This run uses the ASAP7 PDK with modified .lib files. The gates' delay, capacitance and power values were changed, so the results differ from those of the original ASAP7. The other PDK files (.lef, .gds, wire RC) are unchanged.

File: config.mk
export PLATFORM = asap7
export DESIGN_NAME = display_ndigit
export DESIGN_NICKNAME = d
export VERILOG_FILES = /design/src/rtl/display_ndigit.sv
export SDC_FILE = /design/constraint.sdc
export NUM_CORES = 1
export LEC_CHECK = 0
export BUFFER_PORTS_ARGS = -buffer_cell BUFx3_ASAP7_75t_R
export CORE_ASPECT_RATIO = 0.9
export CORE_UTILIZATION = 35
export CORNER = TC
export DETAILED_ROUTE_END_ITERATION = 8
export GPL_TIMING_DRIVEN = 1
export PLACE_DENSITY = 0.56
export SKIP_LAST_GASP = 1
export SLEW_MARGIN = 20
export SYNTH_ARGS = -nofsm -noshare
export SYNTH_HDL_FRONTEND = slang
export SYNTH_SLANG_ARGS = --single-unit
export TC_NLDM_LIB_FILES = /design/modified/asap7sc7p5t_AO_RVT_TT_nldm_211120.lib /design/modified/asap7sc7p5t_INVBUF_RVT_TT_nldm_220122.lib /design/modified/asap7sc7p5t_OA_RVT_TT_nldm_211120.lib /design/modified/asap7sc7p5t_SIMPLE_RVT_TT_nldm_211120.lib /design/modified/asap7sc7p5t_SEQ_RVT_TT_nldm_220123.lib
File: constraint.sdc
# times in ps, capacitances in fF
create_clock -name clk_in -period 670 [get_ports clk_in]
set_input_delay 134 -clock clk_in [delete_from_list [all_inputs] [get_ports clk_in]]
set_output_delay 134 -clock clk_in [all_outputs]
set_load 3 [all_outputs]
File: src/rtl/display_ndigit.sv
// display_ndigit: time-multiplexed N-digit seven-segment driver with tear-free frame shadowing.
// Define SEGDISP_DIM_EN to enable PWM dimming from the captured bright_in level.
module display_ndigit #(
  parameter int unsigned NUM_DIGITS   = 8,
  parameter int unsigned DIGIT_CYCLES = 8192
) (
  input  logic                    clk_in,
  input  logic                    rst_in,
  input  logic [NUM_DIGITS*5-1:0] data_in,
  input  logic                    mode_in,
  input  logic [NUM_DIGITS-1:0]   blank_in,
  input  logic [NUM_DIGITS-1:0]   dp_in,
  input  logic [3:0]              bright_in,
  output logic [6:0]              seg_out,
  output logic                    dp_out,
  output logic [NUM_DIGITS-1:0]   strobe_out,
  output logic                    frame_out
);

  localparam int unsigned SlotW = $clog2(DIGIT_CYCLES);
  localparam int unsigned IdxW  = $clog2(NUM_DIGITS);

  localparam logic [SlotW-1:0] SlotLast = SlotW'(DIGIT_CYCLES - 1);
  localparam logic [IdxW-1:0]  IdxLast  = IdxW'(NUM_DIGITS - 1);
  localparam logic [6:0]       SegDark  = 7'h7F;

  // Hex glyphs, active-low gfedcba.
  function automatic logic [6:0] hex_glyph(input logic [3:0] nib);
    logic [6:0] g;
    g = SegDark;
    unique case (nib)
      4'h0: g = 7'h40;
      4'h1: g = 7'h79;
      4'h2: g = 7'h24;
      4'h3: g = 7'h30;
      4'h4: g = 7'h19;
      4'h5: g = 7'h12;
      4'h6: g = 7'h02;
      4'h7: g = 7'h78;
      4'h8: g = 7'h00;
      4'h9: g = 7'h10;
      4'hA: g = 7'h08;
      4'hB: g = 7'h03;
      4'hC: g = 7'h46;
      4'hD: g = 7'h21;
      4'hE: g = 7'h06;
      4'hF: g = 7'h0E;
    endcase
    return g;
  endfunction

  // Alpha glyphs: code n is the n-th letter; 0 and codes above 26 are blank.
  function automatic logic [6:0] alpha_glyph(input logic [4:0] code);
    logic [6:0] g;
    g = SegDark;
    case (code)
      5'd1:    g = 7'h08; // A
      5'd2:    g = 7'h03; // b
      5'd3:    g = 7'h46; // C
      5'd4:    g = 7'h21; // d
      5'd5:    g = 7'h06; // E
      5'd6:    g = 7'h0E; // F
      5'd7:    g = 7'h42; // G
      5'd8:    g = 7'h09; // H
      5'd9:    g = 7'h79; // I
      5'd10:   g = 7'h61; // J
      5'd11:   g = 7'h0A; // K
      5'd12:   g = 7'h47; // L
      5'd13:   g = 7'h6A; // M
      5'd14:   g = 7'h2B; // n
      5'd15:   g = 7'h40; // O
      5'd16:   g = 7'h0C; // P
      5'd17:   g = 7'h18; // q
      5'd18:   g = 7'h2F; // r
      5'd19:   g = 7'h12; // S
      5'd20:   g = 7'h07; // t
      5'd21:   g = 7'h41; // U
      5'd22:   g = 7'h63; // v
      5'd23:   g = 7'h55; // W
      5'd24:   g = 7'h09; // X
      5'd25:   g = 7'h11; // y
      5'd26:   g = 7'h24; // Z
      default: g = SegDark;
    endcase
    return g;
  endfunction

  // Slot and digit counters
  logic [SlotW-1:0] slot_q, slot_d;
  logic [IdxW-1:0]  idx_q, idx_d;
  logic             slot_wrap;
  logic             frame_wrap;

  assign slot_wrap  = (slot_q == SlotLast);
  assign frame_wrap = slot_wrap && (idx_q == IdxLast);

  always_comb begin
    slot_d = slot_q + SlotW'(1);
    idx_d  = idx_q;
    if (slot_wrap) begin
      idx_d = (idx_q == IdxLast) ? '0 : idx_q + IdxW'(1);
    end
  end

  always_ff @(posedge clk_in or negedge rst_in) begin
    if (!rst_in) begin
      slot_q <= '0;
      idx_q  <= '0;
    end else begin
      slot_q <= slot_d;
      idx_q  <= idx_d;
    end
  end

  // Shadow registers, loaded only at the frame boundary so a frame never tears.
  logic [NUM_DIGITS*5-1:0] data_q;
  logic [NUM_DIGITS-1:0]   blank_q;
  logic [NUM_DIGITS-1:0]   dp_q;
  logic                    mode_q;

  always_ff @(posedge clk_in or negedge rst_in) begin
    if (!rst_in) begin
      data_q  <= '0;
      blank_q <= '1;
      dp_q    <= '0;
      mode_q  <= 1'b0;
    end else if (frame_wrap) begin
      data_q  <= data_in;
      blank_q <= blank_in;
      dp_q    <= dp_in;
      mode_q  <= mode_in;
    end
  end

  logic pwm_on;

`ifdef SEGDISP_DIM_EN
  logic [3:0] bright_q;

  always_ff @(posedge clk_in or negedge rst_in) begin
    if (!rst_in) begin
      bright_q <= 4'hF;
    end else if (frame_wrap) begin
      bright_q <= bright_in;
    end
  end

  assign pwm_on = (slot_q[SlotW-1 -: 4] <= bright_q);
`else
  logic unused_bright;
  assign unused_bright = ^bright_in;
  assign pwm_on        = 1'b1;
`endif

  // Per-digit views; digit 0 lives in the most significant field of each vector.
  logic [4:0] code_arr  [NUM_DIGITS];
  logic       blank_arr [NUM_DIGITS];
  logic       dp_arr    [NUM_DIGITS];

  for (genvar i = 0; i < NUM_DIGITS; i++) begin : g_digit
    assign code_arr[i]  = data_q[(NUM_DIGITS-1-i)*5 +: 5];
    assign blank_arr[i] = blank_q[NUM_DIGITS-1-i];
    assign dp_arr[i]    = dp_q[NUM_DIGITS-1-i];
  end

  logic [4:0]            cur_code;
  logic [6:0]            cur_glyph;
  logic                  lit;
  logic [6:0]            seg_d;
  logic                  dp_d;
  logic [NUM_DIGITS-1:0] strobe_d;

  assign cur_code  = code_arr[idx_q];
  assign cur_glyph = mode_q ? alpha_glyph(cur_code) : hex_glyph(cur_code[3:0]);

  // A blank glyph leaves the digit fully dark; the last slot clock is a ghosting guard.
  assign lit = !blank_arr[idx_q] && pwm_on && !slot_wrap && (cur_glyph != SegDark);

  always_comb begin
    seg_d    = SegDark;
    dp_d     = 1'b1;
    strobe_d = '1;
    if (lit) begin
      seg_d                    = cur_glyph;
      dp_d                     = !dp_arr[idx_q];
      strobe_d[IdxLast - idx_q] = 1'b0;
    end
  end

  logic [6:0]            seg_q;
  logic                  dp_out_q;
  logic [NUM_DIGITS-1:0] strobe_q;
  logic                  frame_q;

  always_ff @(posedge clk_in or negedge rst_in) begin
    if (!rst_in) begin
      seg_q    <= SegDark;
      dp_out_q <= 1'b1;
      strobe_q <= '1;
      frame_q  <= 1'b0;
    end else begin
      seg_q    <= seg_d;
      dp_out_q <= dp_d;
      strobe_q <= strobe_d;
      frame_q  <= frame_wrap;
    end
  end

  assign seg_out    = seg_q;
  assign dp_out     = dp_out_q;
  assign strobe_out = strobe_q;
  assign frame_out  = frame_q;

endmodule

File: asap7_excerpts/config.mk
# Some lines of asap7/config.mk
# A value set with ?= is a default, which the design's own settings replace.
export DONT_USE_CELLS          = *x1p*_ASAP7* *xp*_ASAP7*
export DONT_USE_CELLS          += SDF* ICG*
export IO_PLACER_H             ?= M4
export IO_PLACER_V             ?= M5
export MIN_ROUTING_LAYER       ?= M2
export MIN_CLK_ROUTING_LAYER   ?= M4
export MAX_ROUTING_LAYER       ?= M7
File: asap7_excerpts/tech.lef
# Some lines of asap7/lef/asap7_tech_1x_201209.lef
LAYER M1
  TYPE ROUTING ;
  DIRECTION VERTICAL ;
  PITCH 0.036 ;
  WIDTH 0.018 ;
END M1
LAYER M2
  TYPE ROUTING ;
  DIRECTION HORIZONTAL ;
  WIDTH 0.018 ;
  PITCH 0.045 0.036 ;
END M2
LAYER M3
  TYPE ROUTING ;
  DIRECTION VERTICAL ;
  PITCH 0.036 ;
  WIDTH 0.018 ;
END M3
LAYER M4
  TYPE ROUTING ;
  DIRECTION HORIZONTAL ;
  PITCH 0.048 ;
  WIDTH 0.024 ;
END M4
LAYER M5
  TYPE ROUTING ;
  DIRECTION VERTICAL ;
  PITCH 0.048 ;
  WIDTH 0.024 ;
END M5
LAYER M6
  TYPE ROUTING ;
  DIRECTION HORIZONTAL ;
  PITCH 0.064 ;
  WIDTH 0.032 ;
END M6
LAYER M7
  TYPE ROUTING ;
  DIRECTION VERTICAL ;
  PITCH 0.064 ;
  WIDTH 0.032 ;
  TYPE ROUTING ;
  DIRECTION VERTICAL ;
END M7
# Some lines of asap7/lef/asap7sc7p5t_28_R_1x_220121a.lef
SITE asap7sc7p5t
  CLASS CORE ;
  SIZE 0.054 BY 0.270 ;
END asap7sc7p5t
File: asap7_excerpts/setRC.tcl
# Some lines of asap7/setRC.tcl
# Resistance in kohm and capacitance in fF, per um of wire. Final timing uses extracted values instead.
set_layer_rc -layer M2 -resistance 4.62311E-02 -capacitance 1.84542E-01
set_layer_rc -layer M3 -resistance 3.63251E-02 -capacitance 1.53955E-01
set_layer_rc -layer M4 -resistance 2.03083E-02 -capacitance 1.89434E-01
set_layer_rc -layer M5 -resistance 1.93005E-02 -capacitance 1.71593E-01
set_layer_rc -layer M6 -resistance 1.18619E-02 -capacitance 1.76146E-01
set_layer_rc -layer M7 -resistance 1.25311E-02 -capacitance 1.47030E-01
set_wire_rc -signal -resistance 3.23151E-02 -capacitance 1.73323E-01
set_wire_rc -clock -resistance 5.13971E-02 -capacitance 1.44549E-01
File: asap7_excerpts/modified/cells.lib
/* modified .lib (not the original values) */
/* Excerpt of the modified library that the flow read. It holds, for a selection of cell families,
   the type with the most total area after synthesis of run 1. Some cells of the worst setup path
   after layout of run 1 are included. Some of that path's arcs have their delay table, with only
   the index points near the path's slews and loads. Of an arc's conditions, only those that set its
   delay on the path are kept. Further tables are examples, with their first few index points only.
   All files have the units and conditions of the first. Everything else is left out. */
/* /design/modified/asap7sc7p5t_AO_RVT_TT_nldm_211120.lib (modified) */
library (asap7sc7p5t_AO_RVT_TT_nldm_211120) {
  delay_model : table_lookup;
  capacitive_load_unit (1,ff);
  leakage_power_unit : "1pW";
  time_unit : "1ps";
  voltage_unit : "1V";
  input_threshold_pct_fall : 50;
  input_threshold_pct_rise : 50;
  nom_voltage : 0.7;
  output_threshold_pct_fall : 50;
  output_threshold_pct_rise : 50;
  slew_lower_threshold_pct_fall : 10;
  slew_lower_threshold_pct_rise : 10;
  slew_upper_threshold_pct_fall : 90;
  slew_upper_threshold_pct_rise : 90;
  lu_table_template (delay_template_7x7_x1) {
    variable_1 : input_net_transition;
    variable_2 : total_output_net_capacitance;
  }
  power_lut_template (power_template_7x7_x1) {
    variable_1 : input_transition_time;
    variable_2 : total_output_net_capacitance;
  }
  cell (AO21x1_ASAP7_75t_R) {
    area : 0.08748;
    leakage_power () {
      value : 83.7198;
    }
    pin (Y) {
      direction : output;
      function : "(A1 * A2) + (B)";
      timing () {
        related_pin : "B";
        timing_sense : positive_unate;
        timing_type : combinational;
        when : "(!A1 * A2)";
        cell_fall (delay_template_7x7_x1) {
          index_1 ("5, 10, 20");
          index_2 ("0.72, 1.44, 2.88");
          values ( \
            "21.6424, 24.8156, 30.293", \
            "22.9407, 26.1143, 31.5883", \
            "25.6021, 28.7545, 34.2376" \
          );
        }
      }
      internal_power () {
        related_pin : "B";
        when : "(!A1 * !A2)";
        rise_power (power_template_7x7_x1) {
          index_1 ("5, 10, 20");
          index_2 ("0.72, 1.44, 2.88");
          values ( \
            "0.0707504, 0.0735882, 0.0759115", \
            "0.0678384, 0.0705159, 0.0729246", \
            "0.0649852, 0.0672418, 0.0702814" \
          );
        }
      }
    }
    pin (A1) {
      direction : input;
      capacitance : 0.394778;
      rise_capacitance : 0.394778;
      fall_capacitance : 0.38871;
    }
    pin (A2) {
      direction : input;
      capacitance : 0.404714;
      rise_capacitance : 0.404714;
      fall_capacitance : 0.404423;
    }
    pin (B) {
      direction : input;
      capacitance : 0.405223;
      rise_capacitance : 0.400802;
      fall_capacitance : 0.405223;
    }
  }
}
/* /design/modified/asap7sc7p5t_INVBUF_RVT_TT_nldm_220122.lib (modified) */
library (asap7sc7p5t_INVBUF_RVT_TT_nldm_211120) {
  lu_table_template (delay_template_7x7_x1) {
    variable_1 : input_net_transition;
    variable_2 : total_output_net_capacitance;
  }
  power_lut_template (power_template_7x7_x1) {
    variable_1 : input_transition_time;
    variable_2 : total_output_net_capacitance;
  }
  cell (BUFx2_ASAP7_75t_R) {
    area : 0.0729;
    leakage_power () {
      value : 96.8625;
    }
    pin (Y) {
      direction : output;
      function : "A";
      internal_power () {
        related_pin : "A";
        rise_power (power_template_7x7_x1) {
          index_1 ("5, 10, 20");
          index_2 ("1.44, 2.88");
          values ( \
            "0.187696, 0.196672", \
            "0.18376, 0.191991", \
            "0.175566, 0.18082" \
          );
        }
      }
    }
    pin (A) {
      direction : input;
      capacitance : 0.36331;
      rise_capacitance : 0.36331;
      fall_capacitance : 0.363276;
    }
  }
  cell (BUFx6f_ASAP7_75t_R) {
    area : 0.1458;
    pin (Y) {
      direction : output;
      function : "A";
      timing () {
        related_pin : "A";
        timing_sense : positive_unate;
        timing_type : combinational;
        cell_rise (delay_template_7x7_x1) {
          index_1 ("40, 80, 160");
          index_2 ("11.52, 23.04");
          values ( \
            "38.4034, 48.138", \
            "46.9288, 56.676", \
            "58.4209, 68.2006" \
          );
        }
      }
    }
    pin (A) {
      direction : input;
      capacitance : 0.817952;
      rise_capacitance : 0.817149;
      fall_capacitance : 0.817952;
    }
  }
  cell (INVx1_ASAP7_75t_R) {
    area : 0.04374;
    leakage_power () {
      value : 45.0197;
    }
    pin (Y) {
      direction : output;
      function : "!A";
    }
    pin (A) {
      direction : input;
      capacitance : 0.464946;
      rise_capacitance : 0.464946;
      fall_capacitance : 0.464735;
    }
  }
  cell (INVx3_ASAP7_75t_R) {
    area : 0.0729;
    pin (Y) {
      direction : output;
      function : "!A";
      timing () {
        related_pin : "A";
        timing_sense : negative_unate;
        timing_type : combinational;
        cell_rise (delay_template_7x7_x1) {
          index_1 ("10, 20, 40");
          index_2 ("11.52, 23.04");
          values ( \
            "23.0629, 39.8629", \
            "27.1537, 43.9277", \
            "35.5313, 52.3944" \
          );
        }
      }
    }
    pin (A) {
      direction : input;
      capacitance : 1.32515;
      rise_capacitance : 1.32431;
      fall_capacitance : 1.32515;
    }
  }
}
/* /design/modified/asap7sc7p5t_OA_RVT_TT_nldm_211120.lib (modified) */
library (asap7sc7p5t_OA_RVT_TT_nldm_211120) {
  lu_table_template (delay_template_7x7_x1) {
    variable_1 : input_net_transition;
    variable_2 : total_output_net_capacitance;
  }
  cell (OA21x2_ASAP7_75t_R) {
    area : 0.10206;
    leakage_power () {
      value : 192.048;
    }
    pin (Y) {
      direction : output;
      function : "(A1 * B) + (A2 * B)";
      timing () {
        related_pin : "A1";
        timing_sense : positive_unate;
        timing_type : combinational;
        cell_rise (delay_template_7x7_x1) {
          index_1 ("5, 10, 20");
          index_2 ("1.44, 2.88");
          values ( \
            "17.2486, 20.2644", \
            "18.4923, 21.5061", \
            "21.1993, 24.1673" \
          );
        }
      }
    }
    pin (A1) {
      direction : input;
      capacitance : 0.499216;
      rise_capacitance : 0.49243;
      fall_capacitance : 0.499216;
    }
    pin (A2) {
      direction : input;
      capacitance : 0.526402;
      rise_capacitance : 0.525532;
      fall_capacitance : 0.526402;
    }
    pin (B) {
      direction : input;
      capacitance : 0.515389;
      rise_capacitance : 0.515389;
      fall_capacitance : 0.5086;
    }
  }
}
/* /design/modified/asap7sc7p5t_SIMPLE_RVT_TT_nldm_211120.lib (modified) */
library (asap7sc7p5t_SIMPLE_RVT_TT_nldm_211120) {
  lu_table_template (delay_template_7x7_x1) {
    variable_1 : input_net_transition;
    variable_2 : total_output_net_capacitance;
  }
  cell (AND2x2_ASAP7_75t_R) {
    area : 0.08748;
    leakage_power () {
      value : 190.228;
    }
    pin (Y) {
      direction : output;
      function : "(A * B)";
      timing () {
        related_pin : "A";
        timing_sense : positive_unate;
        timing_type : combinational;
        cell_rise (delay_template_7x7_x1) {
          index_1 ("5, 10");
          index_2 ("1.44, 2.88");
          values ( \
            "29.6286, 35.0921", \
            "31.4755, 36.9225" \
          );
        }
      }
    }
    pin (A) {
      direction : input;
      capacitance : 0.463993;
      rise_capacitance : 0.463993;
      fall_capacitance : 0.451299;
    }
    pin (B) {
      direction : input;
      capacitance : 0.505269;
      rise_capacitance : 0.504984;
      fall_capacitance : 0.505269;
    }
  }
  cell (NAND2x1_ASAP7_75t_R) {
    area : 0.08748;
    leakage_power () {
      value : 104.008;
    }
    pin (Y) {
      direction : output;
      function : "(!A) + (!B)";
      timing () {
        related_pin : "A";
        timing_sense : negative_unate;
        timing_type : combinational;
        cell_rise (delay_template_7x7_x1) {
          index_1 ("5, 10, 20");
          index_2 ("0.72, 1.44, 2.88");
          values ( \
            "15.877, 20.4122, 29.2579", \
            "18.5015, 23.1856, 32.0018", \
            "24.0986, 28.6944, 37.6198" \
          );
        }
      }
    }
    pin (A) {
      direction : input;
      capacitance : 0.643619;
      rise_capacitance : 0.643619;
      fall_capacitance : 0.620081;
    }
    pin (B) {
      direction : input;
      capacitance : 0.643715;
      rise_capacitance : 0.642748;
      fall_capacitance : 0.643715;
    }
  }
  cell (NOR2x1_ASAP7_75t_R) {
    area : 0.08748;
    leakage_power () {
      value : 52.5202;
    }
    pin (Y) {
      direction : output;
      function : "(!A * !B)";
      timing () {
        related_pin : "B";
        timing_sense : negative_unate;
        timing_type : combinational;
        cell_fall (delay_template_7x7_x1) {
          index_1 ("40, 80, 160");
          index_2 ("0.72, 1.44");
          values ( \
            "17.7228, 22.7063", \
            "23.4185, 30.1142", \
            "31.2912, 40.4276" \
          );
        }
      }
    }
    pin (A) {
      direction : input;
      capacitance : 0.801088;
      rise_capacitance : 0.770994;
      fall_capacitance : 0.801088;
    }
    pin (B) {
      direction : input;
      capacitance : 0.813744;
      rise_capacitance : 0.813744;
      fall_capacitance : 0.811768;
    }
  }
  cell (OR2x2_ASAP7_75t_R) {
    area : 0.08748;
    pin (Y) {
      direction : output;
      function : "(A) + (B)";
      timing () {
        related_pin : "B";
        timing_sense : positive_unate;
        timing_type : combinational;
        cell_fall (delay_template_7x7_x1) {
          index_1 ("20, 40");
          index_2 ("1.44, 2.88, 5.76");
          values ( \
            "36.8843, 41.5072, 49.2012", \
            "44.9092, 49.6016, 57.3346" \
          );
        }
      }
    }
    pin (A) {
      direction : input;
      capacitance : 0.415508;
      rise_capacitance : 0.406276;
      fall_capacitance : 0.415508;
    }
    pin (B) {
      direction : input;
      capacitance : 0.427026;
      rise_capacitance : 0.427026;
      fall_capacitance : 0.426038;
    }
  }
  cell (OR3x1_ASAP7_75t_R) {
    area : 0.08748;
    leakage_power () {
      value : 78.0413;
    }
    pin (Y) {
      direction : output;
      function : "(A) + (B) + (C)";
    }
    pin (A) {
      direction : input;
      capacitance : 0.485037;
      rise_capacitance : 0.485037;
      fall_capacitance : 0.483318;
    }
    pin (B) {
      direction : input;
      capacitance : 0.453511;
      rise_capacitance : 0.444229;
      fall_capacitance : 0.453511;
    }
    pin (C) {
      direction : input;
      capacitance : 0.453745;
      rise_capacitance : 0.443598;
      fall_capacitance : 0.453745;
    }
  }
  cell (TIEHIx1_ASAP7_75t_R) {
    area : 0.04374;
    leakage_power () {
      value : 0.94698;
    }
    pin (H) {
      direction : output;
      function : "1";
    }
  }
  cell (XOR2x2_ASAP7_75t_R) {
    area : 0.16038;
    leakage_power () {
      value : 236.902;
    }
    pin (Y) {
      direction : output;
      function : "(A * !B) + (!A * B)";
      timing () {
        related_pin : "A";
        timing_sense : positive_unate;
        timing_type : combinational;
        when : "!B";
        cell_rise (delay_template_7x7_x1) {
          index_1 ("5, 10, 20");
          index_2 ("1.44, 2.88, 5.76");
          values ( \
            "19.4857, 22.7904, 28.4541", \
            "20.5062, 23.8086, 29.4722", \
            "22.3982, 25.6853, 31.3291" \
          );
        }
      }
    }
    pin (A) {
      direction : input;
      capacitance : 0.616961;
      rise_capacitance : 0.562228;
      fall_capacitance : 0.616961;
    }
    pin (B) {
      direction : input;
      capacitance : 0.651261;
      rise_capacitance : 0.651261;
      fall_capacitance : 0.646106;
    }
  }
}
/* /design/modified/asap7sc7p5t_SEQ_RVT_TT_nldm_220123.lib (modified) */
library (asap7sc7p5t_SEQ_RVT_TT_nldm_220123) {
  lu_table_template (delay_template_7x7) {
    variable_1 : input_net_transition;
    variable_2 : total_output_net_capacitance;
  }
  power_lut_template (passive_power_template_7x1) {
    variable_1 : input_transition_time;
  }
  cell (DFFASRHQNx1_ASAP7_75t_R) {
    area : 0.37908;
    leakage_power () {
      value : 216.416;
    }
    pin (QN) {
      direction : output;
      function : "IQN";
      timing () {
        related_pin : "CLK";
        timing_sense : non_unate;
        timing_type : rising_edge;
        cell_fall (delay_template_7x7) {
          index_1 ("20, 40");
          index_2 ("2.88, 5.76");
          values ( \
            "69.414, 82.3082", \
            "74.8549, 87.753" \
          );
        }
      }
    }
    pin (CLK) {
      direction : input;
      capacitance : 0.407351;
      rise_capacitance : 0.407351;
      fall_capacitance : 0.405764;
      internal_power () {
        when : "(!D * !RESETN * !SETN * !QN)";
        rise_power (passive_power_template_7x1) {
          index_1 ("5, 10, 20");
          values ( \
            "0.232302, 0.229774, 0.225528" \
          );
        }
      }
    }
    pin (D) {
      direction : input;
      capacitance : 0.494278;
      rise_capacitance : 0.494278;
      fall_capacitance : 0.491704;
    }
    pin (RESETN) {
      direction : input;
      capacitance : 0.651015;
      rise_capacitance : 0.651015;
      fall_capacitance : 0.648845;
    }
    pin (SETN) {
      direction : input;
      capacitance : 0.949916;
      rise_capacitance : 0.947971;
      fall_capacitance : 0.949916;
    }
    ff (IQN,IQNN) {
      clear : "!SETN";
      clocked_on : "CLK";
      next_state : "!D";
      preset : "!RESETN";
    }
  }
}
The following results are with the modified .lib, not the original.
# Yosys cells after proc, flatten, opt, wreduce, memory -nomap -nowiden
# Memory sizes are Yosys's and may differ from the RTL's.
# Index checks and enable logic that the tools add are counted.
[classes]
add_sub_neg = 3
n_mul = 0
n_div = 0
order_cmp = 3
eq_ne = 3
shift = 0
muxes = 16
bitwise = 2
reduce_logical = 7
[ops]
columns = ["operator", "n"]
rows = [
  ["5-bit binary-select mux with 3-bit select", 1],
  ["7-bit 2-to-1 mux", 2],
  ["13-bit by 1-bit adder with 13-bit output (second input constant)", 1],
  ["13-bit equality test (second input constant)", 1],
  ["5-bit 2-to-1 mux", 2],
  ["8-bit 2-to-1 mux", 1],
  ["8-bit NOT", 1],
  ["7-bit inequality test (second input constant)", 1],
  ["1-bit binary-select mux with 3-bit select", 2],
  ["1-bit 2-to-1 mux", 6],
  ["4-bit >= comparator (second input constant)", 1],
  ["1-bit logical AND", 4],
  ["3-bit by 4-bit less-than comparator with 1-bit output (second input constant)", 1],
  ["3-bit NOT with 4-bit output", 1],
  ["3-bit by 1-bit adder with 3-bit output (second input constant)", 1],
  ["1-bit demux with 3-bit select", 1],
  ["3-bit equality test (second input constant)", 1],
  ["3-bit by 1-bit >= comparator with 1-bit output (second input constant)", 1],
  ["1-bit logical NOT", 3],
  ["3-bit 2-to-1 mux", 1],
  ["3-bit subtractor (first input constant)", 1],
]
[word_totals]
reg_bits = 90
latch_bits = 0
ramBits = 0
romBits = 336
input_bits = 63
output_inout_bits = 17
n_memories = 2
[memory_table]
columns = ["memory", "depth", "word_bits", "rd", "rd_ports_with_merged_regs", "write_ports", "line_no", "rtl"]
rows = [
  ["(name not given)", 32, 7, 1, 0, 0, "56", "case (code)"],
  ["(name not given)", 16, 7, 1, 0, 0, "31", "unique case (nib)"],
]

# Depth between registers and ports, before layout
# Gate-level depths: netlist of run 1.
# An unclocked memory read counts as a cell.
[logic_depth]
depth_word = 9
ltp_mapped = 12
mapped_depth_nobuf = 9

# Worst setup path after synthesis of run 1
# OpenSTA, ideal clock, no wires.
[synth_path]
path_kind = "register to register"
startpoint = "reg slot_q[0]"
endpoint = "reg data_q[33], in the netlist code_arr[33]"
setup_ps = 18.0
arrival_time_ps = 548.1
setup_slack_ps = 103.9
path_stages_with_launch = 12
path_buffers = 2
period_less_slack_ps = 566.1
path_cell_list = "DFFASRHQNx1 > OR5x1 > OR3x1 > OR3x1 > OR5x1 > OR3x1 > OR2x2 > INVx2 > BUFx4f > AND2x2 > AO21x1 > BUFx2"
[synth_via]
elab_chain_len = 2
[synth_rtl]
columns = ["item", "line_no", "rtl"]
rows = [
  ["from (decl)", "89", "logic [SlotW-1:0] slot_q, slot_d;"],
  ["from (signal assigned)", "110", "slot_q <= slot_d;"],
  ["13-bit equality test", "94", "assign slot_wrap = (slot_q == SlotLast);"],
  ["1-bit logical AND", "95", "assign frame_wrap = slot_wrap && (idx_q == IdxLast);"],
  ["to (signal assigned)", "128", "data_q <= data_in;"],
  ["to (decl)", "116", "logic [NUM_DIGITS*5-1:0] data_q;"],
]
# Every way passes these cells.
# A chain may end at the register's enable or synchronous reset.

# Final worst setup path of run 1
[layout_path]
startpoint = "reg slot_q[0]"
endpoint = "reg data_q[2], in the netlist code_arr[2]"
# Same word-level chain as after synthesis.

# Use of the excerpt's cells after synthesis of run 1
[synth_cells_by_type]
columns = ["cell_type", "n", "area_um2"]
rows = [
  ["DFFASRHQNx1", 90, 34.117],
  ["AO21x1", 85, 7.436],
  ["BUFx2", 61, 4.447],
  ["AND2x2", 47, 4.112],
  ["NOR2x1", 42, 3.674],
  ["NAND2x1", 23, 2.012],
  ["OR3x1", 21, 1.837],
  ["OA21x2", 17, 1.735],
  ["INVx1", 33, 1.443],
  ["XOR2x2", 8, 1.283],
  ["OR2x2", 6, 0.525],
  ["BUFx6f", 3, 0.437],
  ["TIEHIx1", 1, 0.044],
  ["other types (20)", 99, 11.533],
  ["total", 536, 74.635],
]

# Cell delays on the worst setup path of the routed design of run 1
# With extracted wires. A load is pins plus wire; the timer also models wire resistance, so a delay can differ from the table's value at that load.
[layout_path_start]
path_kind = "register to register"
launch_clk_at_ps = 77.4
[layout_path_arcs]
columns = ["cell_type", "arc", "edges", "wire_delay_in_ps", "input_slew_ps", "load_cap_fF", "cell_delay_ps"]
rows = [
  ["DFFASRHQNx1", "CLK -> QN", "rise -> fall", 0.0, 33.8, 3.48, 75.7],
  ["OR5x1", "E -> Y", "fall -> fall", 0.5, 41.5, 2.40, 82.5],
  ["OR3x1", "C -> Y", "fall -> fall", 0.4, 39.2, 2.81, 59.2],
  ["OR3x1", "C -> Y", "fall -> fall", 0.4, 36.0, 3.39, 61.3],
  ["OR5x1", "E -> Y", "fall -> fall", 0.4, 41.6, 4.12, 92.3],
  ["OR3x1", "C -> Y", "fall -> fall", 1.1, 56.7, 2.38, 60.3],
  ["OR2x2", "B -> Y", "fall -> fall", 0.1, 34.3, 2.27, 45.3],
  ["INVx3", "A -> Y", "fall -> rise", 0.1, 21.4, 16.85, 34.4],
  ["BUFx6f", "A -> Y", "rise -> rise", 0.9, 61.3, 19.58, 46.9],
  ["NOR2x1", "B -> Y", "rise -> fall", 6.3, 49.0, 0.53, 17.6],
  ["AO21x1", "B -> Y", "fall -> fall", 0.0, 17.4, 0.70, 24.8],
]
[layout_path_end]
arrival_time_ps = 688.0
t_required_ps = 743.9
setup_slack_ps = 55.9

The following results are with the modified .lib, not the original.
==> results of run 1 <==
worst reg2reg max path: cells and delay by family, from the launching register on:
kind	cells	stage delay, ps
DFF	1	76
buffers and inverters	2	82
AOI/OAI and AO/OA	1	25
and+or+nand+nor	7	428
worst min path at each step:
stage | from | to | slack [ps]
floorplan | slot_q[0] | slot_q[0] | 52
global placement | slot_q[0] | slot_q[0] | 55
detailed placement | slot_q[0] | slot_q[0] | 55
CTS | slot_q[0] | slot_q[0] | 56
global route | slot_q[0] | slot_q[0] | 58
finish | slot_q[0] | slot_q[0] | 56
logic make-up (layout without fill, tap and decap cells):
group	Yosys count	after routing	synth area share, %
AO/OA/AOI/OAI	147	147	20.3
XOR/XNOR	11	11	2.36
buffers and inverters	118	133	11.0
flip-flops	90	90	45.7
other	1	90	0.0586
AND/OR/NAND/NOR	169	169	20.6
placed cells by master (no fill, tap or decap), types with 17 or more instances in the layout:
| master | Yosys | routed |
|---|---|---|
| DFFASRHQNx1 | 90 | 90 |
| TIEHIx1 | 1 | 90 |
| AO21x1 | 85 | 85 |
| BUFx3 | 18 | 75 |
| AND2x2 | 47 | 47 |
| NOR2x1 | 42 | 42 |
| INVx1 | 33 | 33 |
| NAND2x1 | 23 | 23 |
| OR3x1 | 21 | 21 |
| OA21x2 | 17 | 17 |
per-layer routing:
layer | part of all wire [%] | track usage (%) | wire [microns] | vias to the layer above
M4 | 8.0 | 2.43 | 117 | 48
M5 | 3.5 | 1.80 | 51 | 0
M1 | - | - | - | 1857
M2 | 43 | 16.0 | 626 | 2660
M7 | 0 | 0 | 0 | -
M6 | 0 | 0 | 0 | 0
M3 | 46 | 12.2 | 670 | 270
metrics by stage:
stage,util [%],cells
finish,40.3,742
detailed placement,39.1,726
global placement,39.1,726
floorplan,-,625
global route,40.3,742
CTS,40.3,742
cell type report:
class	count	area (sq um)	share of cell area, %
inverters	34	1.52	1.78
clock inverters	5	1.01	1.18
flip-flops and latches	90	34.1	40.1
repair buffers	83	7.73	9.08
well taps	102	2.97	3.50
tie cells	90	3.94	4.63
multi-input cells	327	32.3	37.9
clock buffers	11	1.50	1.77
state kept, by name, indices dropped and copies added, names as in the netlist:
signal / cells
strobe_out: 8
slot_q: 13
code_arr: 40
blank_arr: 8
frame_out: 1
mode_q: 1
dp_arr: 8
idx_q: 3
dp_out: 1
seg_out: 7
power breakdown:
group	switching [uW]	internal (uW)
clock	54.0	49.9
sequential	0	79.3
combinational	7.42	7.14
==> results.txt, run 1 <==
Post-synth top cells: DFFASRHQNx1, AO21x1, BUFx2, AND2x2, NOR2x1
H-tree Lvls: 3
Max-cap check violation count: 0
Routability cong.: 0.542
Antenna diodes: 0
Share of layout cells above drive strength 1: 31.1%
Data required, critical path: 744 ps
Cell taking the most area after synthesis: DFFASRHQNx1
CP Data Arrival Time: 688 ps
Relative slew slack: 52.1%
Port Buffers: 75
Top FF cell, synth: DFFASRHQNx1
Worst path slowest cell: OR5x1
Total congestion overflow: 0
Post-synthesis cell area: 74.6 sq um
CP endpoint kind: flop
Setup WS post-layout: 55.9 ps
Post-synth cell types: 33
Placed inst area: 82.6 sq um
Pre-CTS WS: 65.4 ps
Detail Route Antenna Nets: 0
Clock slew at reported path FFs: 34 ps
Critical path cell sequence: OR5x1, OR3x1, OR3x1, OR5x1, OR3x1, OR2x2, INVx3, BUFx6f, NOR2x1, AO21x1
Ranking of synthesized cells by area: DFFASRHQNx1, AO21x1, BUFx2
Power Total: 198 uW
Reg2reg setup slack: 56 ps
DIE WIDTH: 17.4 microns
Clock Path Buffers: 2
Synth Register Bits: 90
Root Buffer: BUFx4
Cell family with most CP delay: simple AND/OR/NAND/NOR gates
# DRC: 0
CTS tree: built
Post-route cell area: 85.1 sq um
First DRT Iteration DRCs: 153
Max-slew violations: 0
Slew @ Worst Pin: 153 ps
Final setup fails: 0
Reg2reg start: slot_q[0]
Crit start category: flop
WP depth: 10
TritonCTS Buffers: 9
Clock Skew: 6.06 ps
Final hold vios: 0
Kind of critical path: reg2reg
Largest net degree at the start of global routing: 54
CP Launch Point: slot_q[0]
Per-cell routed wire length: 1.98 microns
Syn avg cell area: 0.139 sq um
Count leader, synth: DFFASRHQNx1
Minimum clock period: 614 ps
Cts hold-fix bufs: 0
CTS resizes: 0
Fmax: 1630 MHz
Row cnt: 51
Leak pwr: 0.0635 uW
GRT Util Overall: 6.59%
Starting Density: 35.3%
DR vias/cell: 6.52
Area share of the leading cell type in the synthesized netlist: 45.7%
First-pass GRT wire length: 2340 microns
Setup TNS: 0 ps
Max VDD drop: 1.10 mV
RSZ-0062 raised after global routing: false
Post-synthesis cell count: 536
Hold_ws: 56.0 ps
Synth warn: 1
Hold path cells: 0
Number of setup buffers added after CTS: 0
Filler Cell Count: 1061
FF-to-FF End: code_arr[2]
Final net count: 698
DP Wirelength: 1040 microns
Cell mode on critical path: OR3x1
Die Height: 15.9 microns
Final period util: 91.7%
Clk sink count: 90
Die ar.: 276 sq um
Crit-path max FO: 27
IO Pins: 80
DR vias: 4835
Setup crit end: code_arr[2]
Core area: 211 sq um
Worst-Skew Late Latency: 78 ps
Asr flop ratio synth: 100%
CP Buf/Inv Count: 2
Hold Path Class: reg2reg
Status: finished clean
Area growth, synth to finish: 14.0%
Sequential area share after synthesis: 45.7%
R2R depth: 10
Max stage delay on crit path: 92 ps
PwrDens: 2320 mW/mm^2
DR pass1 iterations: 4
Vias in the first global route: 4558
Total wire length: 1470 microns
Note: power is estimated with default switching activity, not from simulation.
==> run 2, diff against run 1 <==
==> constraint.sdc (replaced) <==
# times in ps, capacitances in fF
create_clock -name clk_in -period 670 [get_ports clk_in]
set_input_delay 100.5 -clock clk_in [delete_from_list [all_inputs] [get_ports clk_in]]
set_output_delay 100.5 -clock clk_in [all_outputs]
set_load 3 [all_outputs]
The following results are with the modified .lib, not the original.
==> run 2 against run 1 <==
Against the previous run: final area hardly changed; via count grew 2.2%; total power grew 7.1%; wire length is 0.68% higher; sequential share of layout area about the same; worst setup slack improved by 0.84 ps; final cell count fell by 0.13%; register-to-register slack hardly changed; flip-flop and latch count is the same; global-route usage increased by 0.060 points; critical path type unchanged; largest cell class unchanged; largest power group unchanged; highest routed layer unchanged.
==> results.txt, run 2 (same netlist as run 1, synthesis figures left out) <==
Status: finished clean
GRT Util Overall: 6.65%
PwrDens: 2490 mW/mm^2
Cts hold-fix bufs: 0
Crit start category: flop
Reg power frac: 37.4%
Final hold vios: 0
CTS tree: built
CP Data Arrival Time: 687 ps
Clock Skew: 5.34 ps
RSZ-0062 raised after global routing: false
Sw Share: 28.7%
Final period util: 91.5%
First-pass GRT wire length: 2350 microns
Number of setup buffers added after CTS: 0
DIE WIDTH: 17.4 microns
Clk sink count: 90
Max-cap check violation count: 0
Routability cong.: 0.544
TritonCTS Buffers: 9
Grt M3 use: 12.3%
Worst path slowest cell: OR5x1
First DRT Iteration DRCs: 83
Relative slew slack: 49.7%
Comb power frac: 6.9%
Clock Power Share: 55.6%
Root Buffer: BUFx4
IO Pins: 80
Switching power total: 60.8 uW
Die ar.: 276 sq um
M2 GRT Util: 16.5%
Most frequent cells in the layout: DFFASRHQNx1, TIEHIx1, AO21x1
DP Wirelength: 1030 microns
CP endpoint kind: flop
Total wire length: 1480 microns
Share of layout cells above drive strength 1: 31.0%
Minimum clock period: 613 ps
Kind of critical path: reg2reg
Slew @ Worst Pin: 161 ps
Total congestion overflow: 0
Die Height: 15.9 microns
Port Buffers: 75
Max VDD drop: 0.982 mV
Cell family with most CP delay: simple AND/OR/NAND/NOR gates
Starting Density: 35.3%
Cell mode on critical path: OR3x1
Critical path cell sequence: OR5x1, OR3x1, OR3x1, OR5x1, OR3x1, OR2x2, INVx3, BUFx6f, NOR2x1, AO21x1
Leak pwr: 0.0638 uW
Vias in the first global route: 4608
Per-cell routed wire length: 1.99 microns
Filler Cell Count: 1066
CTS resizes: 0
H-tree Lvls: 3
Final setup fails: 0
Pre-CTS WS: 63.4 ps
Clock slew at reported path FFs: 31 ps
Row cnt: 51
Clock Path Buffers: 2
# DRC: 0
DR vias/cell: 6.67
Internal: 151 uW
Setup TNS: 0 ps
Data required, critical path: 744 ps
DR vias: 4940
Busiest grt layer: M2
Core area: 211 sq um
M4 Use GR: 2.28%
Max stage delay on crit path: 92 ps
Antenna diodes: 0
Largest net degree at the start of global routing: 54
Fmax: 1630 MHz
CP Buf/Inv Count: 2
Final net count: 698
Detail Route Antenna Nets: 0
Setup WS post-layout: 56.8 ps
DR pass1 iterations: 4
Max-slew violations: 0
Hold Path Class: in2reg
Worst-Skew Late Latency: 79 ps
Crit-path max FO: 26
Area growth, synth to finish: 14.0%
Max FFs per register: 40
==> run 2: changes by cell type in the layout (fill, tap and decap cells not counted), sizes merged <==
cell     delta
BUF         +1
CKINVDC     -1
INV         -1
==> run 2: power groups by stage <==
stage / Sequential (uW) / Clock [uW] / Combinational, uW
finish: 79.3 / 118 / 14.7
floorplan: 82.3 / 0 / 2.92
global route: 79.2 / 125 / 15.8
global placement: 82.3 / 0 / 14.7
CTS: 79.3 / 119 / 14.7
detailed placement: 82.3 / 0 / 14.7
==> run 2: path summary, 6_finish.rpt <==
check / from / to / slack [ps] / cells past startpoint
min: dp_in[0] / dp_arr[0] / 39 / 2
min reg2reg: slot_q[0] / slot_q[0] / 56 / 0
max in group asynchronous: rst_in / blank_arr[5] / 482 / 2
min in group asynchronous: rst_in / code_arr[18] / 40 / 1
max: slot_q[0] / code_arr[11] / 57 / 10
max reg2reg: slot_q[0] / code_arr[11] / 57 / 10
==> run 2: area by class of cell <==
class	count	area (sq um)	area share, %
Sequential cell	90	34.1	40.1
Multi-Input combinational cell	327	32.3	37.9
Timing Repair Buffer	83	7.73	9.08
Tie cell	90	3.94	4.63
Tap cell	102	2.97	3.50
Clock buffer	12	1.94	2.28
Inverter	34	1.52	1.78
Clock inverter	3	0.583	0.686
==> run 2: per-stage QoR <==
| stage | power, uW | util [%] | cells | area [sq um] | hold slack [ps] |
|---|---|---|---|---|---|
| after floorplan | 85.2 | - | 625 | 78.5 | 52.0 |
| after global placement | 97.0 | 39.1 | 726 | 82.6 | 54.7 |
| after detailed placement | 97.0 | 39.1 | 726 | 82.6 | 56.1 |
| after CTS | 213 | 40.3 | 741 | 85.1 | 36.6 |
| after global routing | 220 | 40.3 | 741 | 85.1 | 32.0 |
| final | 212 | 40.3 | 741 | 85.1 | 38.7 |
==> run 2: metal layers <==
layer | vias up | wire length [microns]
M7 | - | 0
M6 | 0 | 0
M5 | 0 | 46
M4 | 57 | 119
M3 | 254 | 669
M2 | 2773 | 640
M1 | 1856 | -
==> run 2: worst reg2reg max path: cells and delay by family, from the launching register on <==
| family | cells | stage delay, ps |
|---|---|---|
| buf+inv | 2 | 84 |
| compound gates | 1 | 25 |
| simple gates | 7 | 426 |
| flops | 1 | 75 |
==> run 3, diff against run 2 <==
--- a/config.mk
+++ b/config.mk
@@ -6,11 +6,12 @@
 export NUM_CORES = 1
 export LEC_CHECK = 0
 export BUFFER_PORTS_ARGS = -buffer_cell BUFx3_ASAP7_75t_R
-export CORE_ASPECT_RATIO = 0.9
+export CORE_ASPECT_RATIO = 0.6
 export CORE_UTILIZATION = 35
 export CORNER = TC
 export DETAILED_ROUTE_END_ITERATION = 8
 export GPL_TIMING_DRIVEN = 1
+export MAX_ROUTING_LAYER = M5
 export PLACE_DENSITY = 0.56
 export SKIP_LAST_GASP = 1
 export SLEW_MARGIN = 20
The following results are with the modified .lib, not the original.
==> run 3 against run 2 <==
Against the previous run: wire length is 5.2% higher; clock skew is 0.45 ps lower; register-to-register slack worse by 31 ps; non-clock buffer count is 1 lower; critical path type unchanged; core utilization is 0.17 points higher; critical endpoint is now code_arr[15]; worst setup slack worse by 31 ps; total power is 8.8% lower; first-iteration DRC count is 92% higher; sequential power hardly changed; worst hold slack worse by 1.6 ps; sequential share of layout area is 0.44 points higher; via count is 2.5% higher; largest power group unchanged.
==> results.txt, run 3 (same netlist as run 1, synthesis figures left out) <==
Status: finished clean
PwrDens: 2300 mW/mm^2
Share of layout cells above drive strength 1: 31.0%
Data required, critical path: 744 ps
# DRC: 0
Final net count: 697
RSZ-0062 raised after global routing: false
Clk sink count: 90
Max FFs per register: 40
Critical path cell sequence: OR5x1, OR3x1, OR3x1, OR5x1, OR3x1, OR2x2, INVx3, BUFx6f, NOR2x1, AO21x1
Reg2reg setup slack: 26 ps
TritonCTS Buffers: 9
CP Data Arrival Time: 719 ps
Row cnt: 41
Cell mode on critical path: OR3x1
Area growth, synth to finish: 12.8%
DR vias/cell: 7.02
FF-to-FF End: code_arr[15]
Crit start category: flop
First-pass GRT wire length: 2460 microns
Die Height: 13.3 microns
Final Util: 40.5%
Hold_ws: 37.1 ps
Clock Skew: 4.89 ps
Final period util: 96.2%
CP endpoint kind: flop
DR pass1 iterations: 4
Starting Density: 35.9%
M2 GRT Util: 17.5%
CTS tree: built
Hold path cells: 2
Number of setup buffers added after CTS: 0
Per-cell routed wire length: 2.15 microns
Slew @ Worst Pin: 193 ps
R2R depth: 10
DIE WIDTH: 20.9 microns
Clock slew at reported path FFs: 33 ps
Final setup fails: 0
Largest net degree at the start of global routing: 48
M4 Use GR: 2.53%
First DRT Iteration DRCs: 159
Antenna diodes: 0
Pre-CTS WS: 38.8 ps
CTS resizes: 0
Worst-Skew Late Latency: 79 ps
Power Total: 193 uW
Cts hold-fix bufs: 0
GRT Util Overall: 9.10%
Total wire length: 1550 microns
Clock Path Buffers: 2
Vias in the first global route: 4741
H-tree Lvls: 3
DR vias: 5062
Max-slew violations: 0
Crit-path max FO: 33
Grt M3 use: 12.6%
Hold Path Class: in2reg
Root Buffer: BUFx4
Detail Route Antenna Nets: 0
Final hold vios: 0
Core area: 208 sq um
Worst hold start: data_in[4]
Filler Cell Count: 1029
Setup TNS: 0 ps
Fmax: 1550 MHz
Max-cap check violation count: 0
Leak pwr: 0.0630 uW
Relative slew slack: 39.7%
WHS Endpoint: code_arr[4]
Most frequent cells in the layout: DFFASRHQNx1, TIEHIx1, AO21x1
Die ar.: 278 sq um
DP Wirelength: 1090 microns
Total congestion overflow: 0
Setup WS post-layout: 25.5 ps
Max VDD drop: 1.08 mV
Worst path slowest cell: OR5x1
Kind of critical path: reg2reg
IO Pins: 80
Minimum clock period: 644 ps
Reg2reg start: slot_q[0]
Routability cong.: 0.572
Busiest grt layer: M2
Port Buffers: 75
Max stage delay on crit path: 90 ps
-- run 3: cell types whose count changed in the layout (fill, tap and decap cells not counted) --
cell,before,now
BUFx6f,9,7
CKINVDCx6p67,1,0
INVx5,0,1
CKINVDCx5p33,0,2
BUFx24,2,1
INVx6,2,0
BUFx3,75,76
INVx3,1,3
-- run 3: critical path, delay by kind of cell (launching register included) --
family / cells / cell delay (ps)
flops: 1 / 75
buf+inv: 2 / 100
simple gates: 7 / 424
compound gates: 1 / 25
-- run 3: layer usage --
layer	wire length, microns	part of all wire, %
M2	705	45
M3	695	45
M4	111	7.1
M5	41	2.6
M6	0	0
M7	0	0
-- run 3: stage by stage --
stage | cells | cell area (sq um)
finish | 721 | 84.2
detailed placement | 705 | 81.8
global placement | 705 | 81.8
CTS | 721 | 84.2
global route | 721 | 84.2
floorplan | 625 | 78.5
-- run 3: power breakdown --
| group | switching (uW) | leakage, uW | internal [uW] |
|---|---|---|---|
| clock | 52.1 | 0.00184 | 47.2 |
| combinational | 7.49 | 0.0511 | 7.15 |
| sequential | 0 | 0.0101 | 79.3 |
| total | 59.6 | 0.0630 | 134 |
-- run 3: area by class of cell --
type / instances / area, sq um / area share [%]
clock buffers: 11 / 1.44 / 1.72
clock inverters: 5 / 0.889 / 1.06
inverters: 34 / 1.52 / 1.80
multi-input cells: 327 / 32.3 / 38.4
flip-flops and latches: 90 / 34.1 / 40.5
well taps: 82 / 2.39 / 2.84
tie cells: 90 / 3.94 / 4.68
repair buffers: 82 / 7.58 / 9.01
-- run 3: worst max path at each step --
stage,from,end,depth (start not counted)
2_1_floorplan,slot_q[0],code_arr[33],11
3_3_place_gp,slot_q[0],code_arr[12],10
3_5_place_dp,slot_q[0],code_arr[15],10
4_1_cts,slot_q[0],code_arr[15],10
5_1_grt,slot_q[0],code_arr[17],10
6_report,slot_q[0],code_arr[15],10
